$ cat src/rtl/uart_pkg.sv
// uart_pkg: shared state encodings and word geometry for the UART image loader
package uart_pkg;
  typedef enum logic [2:0] {R_IDLE, R_START, R_DATA, R_PARITY, R_STOP} rx_state_t;
  typedef enum logic [1:0] {IDLE, LOAD, DONE} ld_state_t;
  localparam int BYTES_PER_WORD = 4;
endpackage

$ cat src/rtl/uart_rx.sv
// uart_rx: synchronized 8N1 receiver, 8E1 when UART_LOADER_PARITY_EN is defined
module uart_rx
  import uart_pkg::*;
#(
  parameter int CLKS_PER_BIT = 868
) (
  input  logic       memclk,
  input  logic       rst,
  input  logic       rx,
  output logic       byte_valid,
  output logic [7:0] byte_data,
  output logic       stop_err
);
  localparam int CW = $clog2(CLKS_PER_BIT);
  localparam logic [CW-1:0] HALF = CW'(CLKS_PER_BIT / 2 - 1);
  localparam logic [CW-1:0] FULL = CW'(CLKS_PER_BIT - 1);
`ifdef UART_LOADER_PARITY_EN
  localparam rx_state_t AFTER_DATA = R_PARITY;
  logic par_q, par_d;
`else
  localparam rx_state_t AFTER_DATA = R_STOP;
`endif
  rx_state_t state_q, state_d;
  logic s1_q, s2_q, prev_q;
  logic [CW-1:0] cnt_q, cnt_d;
  logic [2:0] bit_q, bit_d;
  logic [7:0] sh_q, sh_d;
  logic valid_q, valid_d, err_q, err_d, ok;
  always_comb begin
    state_d = state_q;
    cnt_d = cnt_q + 1'b1;
    bit_d = bit_q;
    sh_d = sh_q;
    valid_d = 1'b0;
    err_d = 1'b0;
`ifdef UART_LOADER_PARITY_EN
    par_d = par_q;
    ok = s2_q & ~par_q;
`else
    ok = s2_q;
`endif
    case (state_q)
      R_IDLE: begin
        cnt_d = '0;
        if (prev_q && !s2_q) state_d = R_START;
      end
      R_START: if (cnt_q == HALF) begin
        cnt_d = '0;
        bit_d = '0;
        state_d = s2_q ? R_IDLE : R_DATA;
      end
      R_DATA: if (cnt_q == FULL) begin
        cnt_d = '0;
        sh_d = {s2_q, sh_q[7:1]};
        bit_d = bit_q + 1'b1;
        state_d = (bit_q == 3'd7) ? AFTER_DATA : R_DATA;
      end
`ifdef UART_LOADER_PARITY_EN
      R_PARITY: if (cnt_q == FULL) begin
        cnt_d = '0;
        par_d = ^{sh_q, s2_q};
        state_d = R_STOP;
      end
`endif
      R_STOP: if (cnt_q == FULL) begin
        state_d = R_IDLE;
        valid_d = ok;
        err_d = ~ok;
      end
      default: state_d = R_IDLE;
    endcase
  end
  always_ff @(posedge memclk or posedge rst) begin
    if (rst) begin
      s1_q <= 1'b1;
      s2_q <= 1'b1;
      prev_q <= 1'b1;
      state_q <= R_IDLE;
      cnt_q <= '0;
      bit_q <= '0;
      sh_q <= '0;
      valid_q <= 1'b0;
      err_q <= 1'b0;
`ifdef UART_LOADER_PARITY_EN
      par_q <= 1'b0;
`endif
    end else begin
      s1_q <= rx;
      s2_q <= s1_q;
      prev_q <= s2_q;
      state_q <= state_d;
      cnt_q <= cnt_d;
      bit_q <= bit_d;
      sh_q <= sh_d;
      valid_q <= valid_d;
      err_q <= err_d;
`ifdef UART_LOADER_PARITY_EN
      par_q <= par_d;
`endif
    end
  end
  assign byte_valid = valid_q;
  assign byte_data = sh_q;
  assign stop_err = err_q;
endmodule

$ cat src/rtl/uart_loader.sv
// uart_loader: packs UART bytes into little-endian word writes and releases the CPU when done
// UART_LOADER_PARITY_EN switches the receiver to 8E1 framing
module uart_loader
  import uart_pkg::*;
#(
  parameter int CLKS_PER_BIT = 868,
  parameter int WORDS        = 16384,
  parameter int ADDR_W       = 14,
  parameter int TIMEOUT_CYC  = 1_000_000
) (
  input  logic              memclk,
  input  logic              rst,
  input  logic              rx,
  input  logic              start,
  output logic              we,
  output logic [ADDR_W-1:0] waddr,
  output logic [31:0]       wdata,
  output logic              uart_finish,
  output logic              frame_err,
  output logic [ADDR_W:0]   word_cnt
);
  localparam int TW = $clog2(TIMEOUT_CYC + 1);
  localparam logic [ADDR_W-1:0] LAST_ADDR = ADDR_W'(WORDS - 1);
  localparam logic [ADDR_W:0] LAST_CNT = (ADDR_W + 1)'(WORDS - 1);
  localparam logic [TW-1:0] T_LAST = TW'(TIMEOUT_CYC - 1);
  logic byte_valid, stop_err;
  logic [7:0] byte_data;
  ld_state_t state_q, state_d;
  logic [ADDR_W-1:0] waddr_q, waddr_d;
  logic [ADDR_W:0] cnt_q, cnt_d;
  logic [31:0] wdata_q, wdata_d, pack_q, pack_d;
  logic [1:0] idx_q, idx_d;
  logic [TW-1:0] tcnt_q, tcnt_d;
  logic we_q, we_d, fin_q, fin_d, ferr_q, ferr_d, any_q, any_d, end_q, end_d;
  uart_rx #(.CLKS_PER_BIT(CLKS_PER_BIT)) u_rx (
    .memclk(memclk), .rst(rst), .rx(rx),
    .byte_valid(byte_valid), .byte_data(byte_data), .stop_err(stop_err)
  );
  always_comb begin
    state_d = state_q;
    waddr_d = waddr_q;
    cnt_d = cnt_q;
    wdata_d = wdata_q;
    pack_d = pack_q;
    idx_d = idx_q;
    tcnt_d = (state_q == LOAD && any_q) ? tcnt_q + 1'b1 : tcnt_q;
    we_d = 1'b0;
    fin_d = fin_q;
    ferr_d = ferr_q;
    any_d = any_q;
    end_d = end_q;
    if (we_q) begin
      cnt_d = cnt_q + 1'b1;
      waddr_d = (waddr_q == LAST_ADDR) ? waddr_q : waddr_q + 1'b1;
      if (end_q || cnt_q == LAST_CNT) begin
        state_d = DONE;
        fin_d = 1'b1;
        end_d = 1'b0;
      end
    end
    if (state_q == LOAD) begin
      ferr_d = ferr_q | stop_err;
      if (byte_valid && !end_q) begin
        pack_d = (idx_q == '0) ? {24'b0, byte_data} : pack_q | (32'(byte_data) << {idx_q, 3'b000});
        idx_d = idx_q + 1'b1;
        tcnt_d = '0;
        any_d = 1'b1;
        we_d = (idx_q == 2'(BYTES_PER_WORD - 1));
        wdata_d = we_d ? pack_d : wdata_q;
      end else if (any_q && tcnt_q == T_LAST) begin
        // a partial word already has zeroed upper lanes; finish after its write completes
        any_d = 1'b0;
        we_d = (idx_q != '0);
        wdata_d = we_d ? pack_q : wdata_q;
        idx_d = '0;
        end_d = we_d;
        state_d = we_d ? LOAD : DONE;
        fin_d = ~we_d;
      end
    end
    if (start) begin
      state_d = LOAD;
      waddr_d = '0;
      cnt_d = '0;
      idx_d = '0;
      tcnt_d = '0;
      we_d = 1'b0;
      fin_d = 1'b0;
      ferr_d = 1'b0;
      any_d = 1'b0;
      end_d = 1'b0;
    end
  end
  always_ff @(posedge memclk or posedge rst) begin
    if (rst) begin
      state_q <= IDLE;
      waddr_q <= '0;
      cnt_q <= '0;
      wdata_q <= '0;
      pack_q <= '0;
      idx_q <= '0;
      tcnt_q <= '0;
      we_q <= 1'b0;
      fin_q <= 1'b1;
      ferr_q <= 1'b0;
      any_q <= 1'b0;
      end_q <= 1'b0;
    end else begin
      state_q <= state_d;
      waddr_q <= waddr_d;
      cnt_q <= cnt_d;
      wdata_q <= wdata_d;
      pack_q <= pack_d;
      idx_q <= idx_d;
      tcnt_q <= tcnt_d;
      we_q <= we_d;
      fin_q <= fin_d;
      ferr_q <= ferr_d;
      any_q <= any_d;
      end_q <= end_d;
    end
  end
  assign we = we_q;
  assign waddr = waddr_q;
  assign wdata = wdata_q;
  assign uart_finish = fin_q;
  assign frame_err = ferr_q;
  assign word_cnt = cnt_q;
endmodule
$ cat config.mk
export PLATFORM = asap7
export DESIGN_NAME = uart_loader
export DESIGN_NICKNAME = d
export VERILOG_FILES = /design/src/rtl/uart_pkg.sv /design/src/rtl/uart_rx.sv /design/src/rtl/uart_loader.sv
export SDC_FILE = /design/constraint.sdc
export NUM_CORES = 1
export LEC_CHECK = 0
export BUFFER_PORTS_ARGS = -buffer_cell BUFx3_ASAP7_75t_R
export CAP_MARGIN = 10
export CORE_AREA = 0.5 0.5 19.3 19.5
export CORNER = TC
export DETAILED_ROUTE_END_ITERATION = 7
export DIE_AREA = 0 0 19.8 20
export GPL_TIMING_DRIVEN = 0
export HOLD_SLACK_MARGIN = 15.0
export SETUP_SLACK_MARGIN = 40.0
export SYNTH_ARGS = -nofsm -noshare
export SYNTH_HDL_FRONTEND = slang
export SYNTH_HIERARCHICAL = 1
export SYNTH_MINIMUM_KEEP_SIZE = 0
export SYNTH_SLANG_ARGS = --single-unit
$ cat constraint.sdc
# times in ps, capacitances in fF
create_clock -name memclk -period 660 [get_ports memclk]
set_clock_uncertainty 20 [all_clocks]
set_input_delay 33 -clock memclk [delete_from_list [all_inputs] [get_ports memclk]]
set_output_delay 33 -clock memclk [all_outputs]
set_load 10 [all_outputs]
; ---- After elaboration in Yosys (flattened, before gate mapping)
; Cells that the tools add are included.
[totals]
reg_bits = 151
latchBits = 0
ram_bits = 0
romBits = 0
inputBits = 4
n_memories = 0
[classes]
add_sub_neg = 6
n_mul = 0
div = 0
order_cmp = 0
eq_ne = 17
shifts = 1
muxes = 64
n_bitwise = 4
n_reduce_logical = 23
[op_table]
columns = operator, n
row1 = two-way mux 32 bit, 5
row2 = two-way mux 20 bit, 4
row3 = two-way mux 14 bit, 3
row4 = bitwise OR 32 bit, 1
row5 = left shift 8 x 5 -> 32 bit, 1
row6 = two-way mux 15 bit, 2
row7 = case mux 10 bit (3 select lines), 1
row8 = two-way mux 1 bit, 26
row9 = two-way mux 2 bit, 12
row10 = two-way mux 3 bit, 7
row11 = "adder 20 x 1 -> 20 bit, second input constant", 1
row12 = "== test 20 bit, second input constant", 1
row13 = two-way mux 10 bit, 2
row14 = "adder 15 x 1 -> 15 bit, second input constant", 1
row15 = "== test 15 x 14 -> 1 bit, second input constant", 1
row16 = "adder 14 x 1 -> 14 bit, second input constant", 1
row17 = "== test 14 bit, second input constant", 1
row18 = case mux 3 bit (4 select lines), 1
row19 = nonzero test 2 bit, 6
row20 = "adder 10 x 1 -> 10 bit, second input constant", 1
row21 = "== test 10 bit, second input constant", 1
row22 = "== test 10 x 9 -> 1 bit, second input constant", 1
row23 = "inequality test 2 x 1 -> 1 bit, second input constant", 5
row24 = AND reduction 2 bit, 4
row25 = 19 further kinds, 26

; ---- Longest topological paths before layout
; Gate-level depths: netlist of the first run.
[depth]
depth_word = 8
mapped_depth = 9
mapped_depth_nobuf = 6

; ---- Cells and area by module
; The synthesis of the first run kept the hierarchy.
[by_module_without_submodules]
columns = mod, instances, cells_each, area_per_inst_um2
row1 = uart_loader, 1, 662, 97.132
row2 = uart_rx, 1, 144, 21.228

; ---- Least setup slack after synthesis of the first run
; OpenSTA, ideal clock, no wires.
[synth_path]
path_kind = flip-flop to flip-flop
from = register waddr_q[0], in the netlist waddr[0]
to = register waddr_q[3], in the netlist waddr[3]
arrival_time_ps = 293.4
required_time_ps = 617.1
slack_ps = 323.6
path_stages_with_launch = 7
period_less_slack_ps = 336.4
path_cell_list = DFFASRHQNx1 OR4x1 BUFx6f OR5x1 NOR2x1 AO21x1 AO32x2
[synth_via]
elab_chain_cells = 4
word_cells_on_any_way = 7
classes_between = add/sub: 1 / eq/ne: 2 / mux: 3 / reduce/logical: 1
[synth_lines]
columns = element, line_no
row1 = from (decl), uart_loader.sv:29  ; logic [ADDR_W-1:0] waddr_q, waddr_d;
row2 = from (signal assigned), uart_loader.sv:110  ; waddr_q <= waddr_d;
row3 = adder 14 x 1 -> 14 bit, uart_loader.sv:54  ; waddr_d = (waddr_q == LAST_ADDR) ? waddr_q : waddr_q + 1'b1;
row4 = two-way mux 14 bit, uart_loader.sv:54
row5 = two-way mux 14 bit, uart_loader.sv:52  ; if (we_q) begin
row6 = two-way mux 14 bit, uart_loader.sv:81  ; if (start) begin
; Parallel ways exist; a longest one is shown, timed or not. The select of a mux whose other input is x is not followed.
; A chain may end at the register's enable or synchronous reset.

; ---- Worst setup path after layout of the first run
; Same ends and word-level chain as after synthesis.

==> results.cfg, run 1 <==
[die]
die_w_um = 19.80
row_count = 70
fp.dieH_um = 20
die-area_um2 = 396.0
start_util_pct = 33.42
core_area_um2 = 354.1
io_pins = 68

[job]
max_cap_viol_count = 0

[worst_setup_path]
max_stage_delay_ps = 83
path_cells = OR4x1 > BUFx6f > OR5x1 > NOR2x1 > AO21x1 > AO32x2
crit_arrival_ps = 412
critPathMaxFanout = 9
critPathKind = register to register
startpoint_type = register
slowest_stage = DFFASRHQNx1
endpoint_kind = register
required_ps = 711

[synthesis]
ys_seq_area_share_pct = 48.36
synth_async_sr_flop_share_pct = 100.0
synth_compound_area_share_pct = 21.04
synthDistinctLibCells = 38
synthXorXnorAreaFrac_pct = 2.722
yosys.area_share.adder_pct = 0
yosys.area_share.simple_pct = 19.68
ys_ff_latch = 151
syn_avg_cell_area_um2 = 0.1468
synth-main-ff-cell = DFFASRHQNx1
ys_warn_count = 33
synth_comb_area_leader = compound AO/OA/AOI/OAI gates
synthCells = 806
syn_area_um2 = 118.4

[route]
postRouteAntennaNets = 0
drt-total-wl_um = 2316
highest_layer = M5
wl_per_cell_um = 1.912
viasPerCell = 6.723
vias = 8141
wl_m3_um = 1158
drc = 0
m2_length_um = 977
drt_pass1_iterations = 4
wl_m4_um = 141
first_iter_violations = 249

[clocking]
ctsResizeCount = 0
clock_path_buffers = 2
cts_sinks = 151
clk_pin_slew_ps = 16
cts_max_level = 4
cts_tree = built
clockRootBuffer = BUFx4
clkLatencyLatePin_ps = 89
numCtsBuffers = 17
cts_setup_buffers = 0

[global_route]
grt_use_total_pct = 7.293
grt_pass1_vias = 7362
grt_remaining_overflow = 0
grt_start_max_net_pins = 45
grt_pass1_wl_um = 3722

[sta]
setup_viol = 0
drv_slew = 0
post-route-min-period_ps = 361.2
post-route-period-util_pct = 54.72
maxSlewHeadroom_pct = 19.42
fmax_ghz = 2.769
final-hold-violation-count = 0
tightest_slew_ps = 257.9
hold_slack_ps = 27.44
final.setup.worst_slack_ps = 298.8
rsz0062_at_grt = no

[layout]
area_growth_pct = 20.05
layout_common_cells = DFFASRHQNx1, TIEHIx1, INVx1
nets = 1062
num_antenna_cells = 0
finalNonFillerCells = 1211
drive_gt1_share_pct = 30.53

[placed_design]
dpl.cell_count = 1164
dpl.hpwl_um = 1630
portBuffers = 67
place_congestion = 0.5454
pre_cts_ws_ps = 302.8

[power_and_ir_drop]
leakage_uw = 0.1183
peakVddDrop_mv = 1.917
powerDensity_nw_per_um2 = 3395

[outcome]
outcome = complete, no violations

[worst_hold_path]
min_path_type = input pin to register
worst paths after layout:
path                           start        end  slack (ps)  cells past startpoint
setup / recovery            waddr[0]   waddr[3]         299                      6
hold / removal                    rx  u_rx/s1_q          27                      7
setup reg to reg            waddr[0]   waddr[3]         299                      6
hold reg to reg            u_rx/s1_q    u_rx/ok          29                      1
max in group asynchronous        rst    u_rx/ok         428                      7
min in group asynchronous        rst      end_q          35                      8
worst max-delay path, delay by kind of cell, from the launching register on:
family / cells / cell delay [ps]
buffers and inverters: 1 / 24
DFF: 1 / 83
and+or+nand+nor: 3 / 160
AOI/OAI and AO/OA: 2 / 55
registers in the layout, indices dropped and copies added, names as in the netlist, 2 cells and up:
register and flops:
idx_q 2, pack_q 32, state_q 2, tcnt_q 20, u_rx/bit_q 3, u_rx/byte_data 8, u_rx/cnt_q 10, u_rx/state_q 3
waddr 14, wdata 32, word_cnt 15
logic make-up (layout without fill, tap and decap cells):
| group | count (synthesis) | count (layout) |
|---|---|---|
| DFF | 151 | 151 |
| xor gates and xnor gates | 20 | 20 |
| AOI/OAI and AO/OA | 215 | 215 |
| and+or+nand+nor | 247 | 247 |
| buffers and inverters | 171 | 287 |
| other | 2 | 151 |
cell usage after synthesis, types with 3 or more instances:
cell	number	share of area (%)
BUFx3	7	0.52
NOR2x1	24	1.8
OA22x2	8	0.99
INVx1	118	4.4
AOI21x1	49	4.8
NAND2x1	63	4.7
AND5x1	4	0.39
BUFx6f	6	0.74
OR2x2	14	1.0
DFFASRHQNx1	151	48
OA211x2	37	3.6
XOR2x2	8	1.1
AND2x4	5	0.62
OAI22x1	9	1.1
OR4x1	26	2.2
AND3x2	6	0.52
OR5x1	13	1.3
OA21x2	40	3.4
AO21x1	39	2.9
AND4x1	6	0.52
XNOR2x2	11	1.5
AND3x1	29	2.1
BUFx2	39	2.4
AND2x2	17	1.3
OAI21x1	19	1.9
OR3x1	35	2.6
NOR3x1	3	0.41
OA31x2	8	1.5
routing by layer:
metal  global-route usage (%)  vias up
M1                          -     3081
M2                      18.04     4677
M3                      14.23      328
M4                      1.940       55
M5                      1.611        0
M6                          0        0
M7                          0        -
area by class of cell:
class	instances	area, um^2
inverters	118	5.205
fillers	1788	212.1
tie cells	151	6.605
clock buffers	20	3.951
multi-input cells	482	51.42
flip-flops and latches	151	57.24
plain buffers	53	4.447
clock inverters	12	1.312
well taps	140	4.082
repair buffers	84	7.829
stage by stage:
step                      instance area, um^2  TNS, ps  utilization (%)  power [uW]
after detailed placement                135.7        0            38.33       235.7
final                                   142.1        0            40.12       482.5
after global routing                    142.1        0            40.12       499.6
after global placement                  134.8   -19.34            38.07       232.9
after CTS                               142.0        0            40.08       485.7
after floorplan                         124.9        0                -       227.4
report_power, final:
part           switching (uW)  total [uW]  leakage, uW  internal (uW)
clock                     116         249      0.00720            133
combinational            29.0        56.9       0.0894           27.9
sequential               10.8         176       0.0217            165
total                     156         482        0.118            326
timing repair:
action                                  CTS  global route
hold buffers                             13             2
hold endpoints to repair                140             4
endpoints found under the setup margin    0             0
Power figures use the tool's default switching activity.
==> run 2, diff against run 1 <==
--- a/config.mk
+++ b/config.mk
@@ -5,12 +5,13 @@
 export SDC_FILE = /design/constraint.sdc
 export NUM_CORES = 1
 export LEC_CHECK = 0
+export ABC_AREA = 1
 export BUFFER_PORTS_ARGS = -buffer_cell BUFx3_ASAP7_75t_R
 export CAP_MARGIN = 10
-export CORE_AREA = 0.5 0.5 19.3 19.5
+export CORE_AREA = 0.5 0.5 20.2 20.4
 export CORNER = TC
 export DETAILED_ROUTE_END_ITERATION = 7
-export DIE_AREA = 0 0 19.8 20
+export DIE_AREA = 0 0 20.7 20.9
 export GPL_TIMING_DRIVEN = 0
 export HOLD_SLACK_MARGIN = 15.0
 export SETUP_SLACK_MARGIN = 40.0
==> constraint.sdc (replaced) <==
# times in ps, capacitances in fF
create_clock -name memclk -period 370 [get_ports memclk]
set_clock_uncertainty 20 [all_clocks]
set_input_delay 18.5 -clock memclk [delete_from_list [all_inputs] [get_ports memclk]]
set_output_delay 18.5 -clock memclk [all_outputs]
set_load 10 [all_outputs]
==> results.cfg, run 2 <==
[die]
core_area_um2 = 387.4
die_w_um = 20.70
die-area_um2 = 432.6
fp.dieH_um = 20.90
io_pins = 68
start_util_pct = 33.65
row_count = 73

[clocking]
clkLatencyLatePin_ps = 92
clockRootBuffer = BUFx4
cts_sinks = 151
clk_pin_slew_ps = 16
clock_path_buffers = 2
cts_max_level = 4
cts_tree = built
numCtsBuffers = 17

[synthesis]
netlist_top_cells_count = INVx1, DFFASRHQNx1, NOR2x1
syn_area_um2 = 130.4
synthCells = 935
synth_top_area_share_pct = 43.91
ys_warn_count = 33
synth_async_sr_flop_share_pct = 100.0
synth.area.top_cells = DFFASRHQNx1, OAI21x1, NOR2x1
synth.most_common_cell = INVx1
ys_seq_area_share_pct = 43.91
ys_ff_latch = 151
synthDistinctLibCells = 40
synth-main-ff-cell = DFFASRHQNx1
syn_avg_cell_area_um2 = 0.1394
yosysTopAreaCell = DFFASRHQNx1

[sta]
tightest_slew_ps = 259.3
fmax_ghz = 3.142
rsz0062_at_grt = no
final.setup.worst_slack_ps = 51.75
setup_viol = 0
drv_slew = 0
final-hold-violation-count = 0
maxSlewHeadroom_pct = 18.98
post-route-min-period_ps = 318.3
post-route-period-util_pct = 86.01

[power_and_ir_drop]
p_total_uw = 885.7
peakVddDrop_mv = 3.000
powerDensity_nw_per_um2 = 5700
leakage_uw = 0.1264

[placed_design]
pre_cts_ws_ps = 8.898
portBuffers = 67
dpl.hpwl_um = 1824
dpl.cell_count = 1299
place_congestion = 0.5505

[worst_setup_path]
crit_start = tcnt_q[4]
r2r_setup_slack_ps = 52
r2r_start = tcnt_q[4]
critPathMaxFanout = 10
crit_arrival_ps = 365
endpoint_kind = register
required_ps = 417
crit_path_end = wdata[15]
reg2reg_to = wdata[15]
r2r_cells = 8
startpoint_type = register
critPathKind = register to register

[layout]
layout_common_cells = INVx1, DFFASRHQNx1, TIEHIx1
nets = 1202
area_growth_pct = 19.18
final_common_cell = INVx1
finalNonFillerCells = 1357
drive_gt1_share_pct = 23.70
num_antenna_cells = 0

[global_route]
grt_use_total_pct = 7.323
grt_pass1_wl_um = 4052
grt_pass1_vias = 8175
grt_start_max_net_pins = 53
grt_remaining_overflow = 0

[route]
viasPerCell = 6.410
wl_per_cell_um = 1.840
postRouteAntennaNets = 0
vias = 8699
first_iter_violations = 134
drt-total-wl_um = 2497
drc = 0
drt_pass1_iterations = 4

[job]
max_cap_viol_count = 0

[outcome]
outcome = complete, no violations

[worst_hold_path]
min_path_type = input pin to register
-- run 2: cell types whose count changed after synthesis, sizes merged, moves of 15 or more --
| cell | delta |
|---|---|
| NOR2 | +91 |
| INV | +51 |
| AOI22 | +16 |
| OA211 | -36 |
| AOI21 | -24 |
| OR4 | -21 |
| AND2 | +15 |
| BUF | -16 |
| OA21 | -20 |
| OAI21 | +78 |
| OR3 | -21 |
| AO21 | +39 |
| NAND3 | +16 |
-- run 2: cells by family (layout without fill, tap and decap cells) --
| group | count (synthesis) | in the layout | synth area share (%) |
|---|---|---|---|
| AND/OR/NAND/NOR | 296 | 296 | 22.63 |
| buffers and inverters | 206 | 333 | 8.779 |
| other | 2 | 151 | 0.06710 |
| XOR/XNOR | 20 | 20 | 2.460 |
| AO/OA/AOI/OAI | 260 | 260 | 22.15 |
| flip-flops | 151 | 151 | 43.91 |
-- run 2: power breakdown --
group | total [uW] | switching, uW | internal [uW]
clock | 431 | 209 | 221
sequential | 294 | 10.7 | 284
combinational | 161 | 111 | 49.7
-- run 2: per-stage QoR --
| step | hold WS, ps | instance area, um^2 | TNS, ps | util (%) |
|---|---|---|---|---|
| 4_1_cts | 18.95 | 154.8 | 0 | 39.96 |
| 6_report | 24.15 | 155.4 | 0 | 40.11 |
| 3_5_place_dp | 2.669 | 147.9 | 0 | 38.18 |
| 5_1_grt | 19.97 | 155.4 | 0 | 40.11 |
| 2_1_floorplan | -11.88 | 136.9 | 0 | - |
| 3_3_place_gp | 2.643 | 147.0 | -1.209 | 37.95 |
-- run 2: layout make-up --
type / count / area (um^2)
fill: 1962 / 232.0
multi-input combinational: 576 / 61.72
sequential: 151 / 57.24
timing repair buffer: 95 / 8.806
inverter: 169 / 7.640
tie: 151 / 6.605
tap: 146 / 4.257
buffer: 37 / 3.849
clock buffer: 20 / 3.689
clock inverter: 12 / 1.575
-- run 2: routing by layer --
layer	track usage, %	wire length (um)	vias up
M1	-	-	3375
M2	16.95	1043	4965
M3	14.86	1257	288
M4	2.377	140	71
M5	1.644	55	0
M6	0	0	0
M7	0	0	-
-- run 2: how the worst min path moves through the flow --
stage | startpoint | to | slack (ps) | depth (start not counted)
final | start | word_cnt[0] | 24 | 7
after global routing | start | word_cnt[0] | 20 | 7
after CTS | start | word_cnt[0] | 19 | 7
after detailed placement | rx | u_rx/s1_q | 3 | 1
after global placement | rx | u_rx/s1_q | 3 | 1
after floorplan | rx | u_rx/s1_q | -12 | 0
-- run 2: what timing repair did --
| item | CTS | global route |
|---|---|---|
| resized for setup | 1 | 1 |
| hold endpoints to repair | 166 | 0 |
| setup buffers | 2 | 6 |
| setup endpoints to repair | 37 | 26 |
| pin swaps | 2 | 2 |
| hold buffers | 18 | 0 |
-- run 2: worst max-delay path: stages, from the launching register on --
cell         delay (ps)
DFFASRHQNx1          76
NOR2x1               39
NAND3x1              25
NOR3x2               21
NAND2x2              16
AO21x1               27
BUFx6f               24
BUFx12f              26
OAI21x1              13
==> run 3, diff against run 2 <==
--- a/config.mk
+++ b/config.mk
@@ -14,6 +14,7 @@
 export DIE_AREA = 0 0 20.7 20.9
 export GPL_TIMING_DRIVEN = 0
 export HOLD_SLACK_MARGIN = 15.0
+export MAX_ROUTING_LAYER = M5
 export SETUP_SLACK_MARGIN = 40.0
 export SYNTH_ARGS = -nofsm -noshare
 export SYNTH_HDL_FRONTEND = slang
==> results.cfg, run 3 (synthesis gave the netlist of run 2 again) <==
[layout]
num_antenna_cells = 0
final_common_cell = INVx1
nets = 1204
area_growth_pct = 19.31
fin_util_pct = 40.15
drive_gt1_share_pct = 23.83
layout_common_cells = INVx1, DFFASRHQNx1, TIEHIx1

[global_route]
grt_remaining_overflow = 0
grt_use_total_pct = 9.533
grt_pass1_wl_um = 4053
grt_pass1_vias = 8172
m3_usage_pct = 14.82
grtUsagem4_pct = 2.350
busiest_layer = M2
grtUsagem2_pct = 16.97
grt_start_max_net_pins = 53

[clocking]
clk_pin_slew_ps = 16
cts_sinks = 151
clock_path_buffers = 2
clockRootBuffer = BUFx4
cts_tree = built
cts_max_level = 4
numCtsBuffers = 17
clkLatencyLatePin_ps = 89

[route]
first_iter_violations = 122
viasPerCell = 6.397
postRouteAntennaNets = 0
m2_length_um = 1046
drt-total-wl_um = 2495
wl_m4_um = 139
wl_m3_um = 1252
drc = 0
vias = 8693
drt_pass1_iterations = 4
wl_per_cell_um = 1.836

[sta]
drv_slew = 0
hold_slack_ps = 24.56
post-route-period-util_pct = 86.06
post-route-min-period_ps = 318.4
fmax_ghz = 3.140
tightest_slew_ps = 255.1
maxSlewHeadroom_pct = 20.28
final-hold-violation-count = 0
rsz0062_at_grt = no
setup_viol = 0

[die]
start_util_pct = 33.65
fp.dieH_um = 20.90
die-area_um2 = 432.6
core_area_um2 = 387.4
row_count = 73
die_w_um = 20.70
io_pins = 68

[placed_design]
dpl.hpwl_um = 1824
place_congestion = 0.5874
portBuffers = 67

[worst_setup_path]
crit_arrival_ps = 364
endpoint_kind = register
critical_path_buf_inv_count = 2
path_cells = NOR2x1 > NAND3x1 > NOR3x2 > NAND2x2 > AO21x1 > BUFx6f > BUFx12f > OAI21x1
required_ps = 416
critPathMaxFanout = 10
max_stage_delay_ps = 76
slowest_stage = DFFASRHQNx1
startpoint_type = register
critPathTopFamily = simple AND/OR/NAND/NOR gates
critPathKind = register to register

[power_and_ir_drop]
powerDensity_nw_per_um2 = 5692
peakVddDrop_mv = 2.977
leakage_uw = 0.1268
p_total_uw = 885.4

[job]
max_cap_viol_count = 0

[outcome]
outcome = complete, no violations

[worst_hold_path]
min_path_type = input pin to register
run 3: changes by cell type in the layout (fill, tap and decap cells not counted):
cell | previous run | this run
BUFx3 | 86 | 88
run 3: final timing paths:
| path | start | endpoint | slack [ps] | depth (start not counted) |
|---|---|---|---|---|
| max | tcnt_q[4] | wdata[15] | 52 | 8 |
| min in group asynchronous | rst | pack_q[16] | 28 | 7 |
| max reg2reg | tcnt_q[4] | wdata[15] | 52 | 8 |
| min | start | word_cnt[0] | 25 | 7 |
| max in group asynchronous | rst | pack_q[2] | 134 | 9 |
| min reg2reg | u_rx/s1_q | u_rx/ok | 27 | 1 |
run 3: timing repair:
| action | CTS | global route |
|---|---|---|
| setup endpoints to repair | 37 | 32 |
| endpoints found under the hold margin | 166 | 0 |
| setup buffers | 2 | 8 |
| hold buffers | 18 | 0 |
| pin swaps | 2 | 2 |
| gates resized for setup | 1 | 1 |
run 3: tightest hold or removal path, delay by kind of cell:
kind                   cells  cell delay [ps]
AOI/OAI and AO/OA          1               26
buffers and inverters      5               79
and+or+nand+nor            1               21
run 3: where the power goes:
group	total, uW	switching, uW	internal (uW)	leakage [uW]
Clock	430	209	221	0.00680
Sequential	294	10.7	284	0.0215
Combinational	161	111	49.7	0.0986
Total	885	331	554	0.127
run 3: layout make-up:
type / instances / area (um^2)
fillers: 1964 / 231.9
multi-input cells: 576 / 61.72
flip-flops and latches: 151 / 57.24
repair buffers: 97 / 8.981
inverters: 169 / 7.640
tie cells: 151 / 6.605
well taps: 146 / 4.257
plain buffers: 37 / 3.849
clock buffers: 20 / 3.689
clock inverters: 12 / 1.575
run 3: stage by stage:
step	setup WS [ps]	instances	TNS [ps]	area (um^2)
final	51.58	1359	0	155.6
after CTS	43.12	1351	0	154.8
after detailed placement	8.775	1299	0	147.9
after global routing	39.91	1359	0	155.6
after global placement	-1.344	1297	-1.344	147.0
after floorplan	45.71	1084	0	136.9
run 3: routing by layer:
metal	part of all wire, %	up-vias
M1	-	3379
M2	42	4954
M3	50	291
M4	5.6	69
M5	2.2	0
M6	0	0
M7	0	-
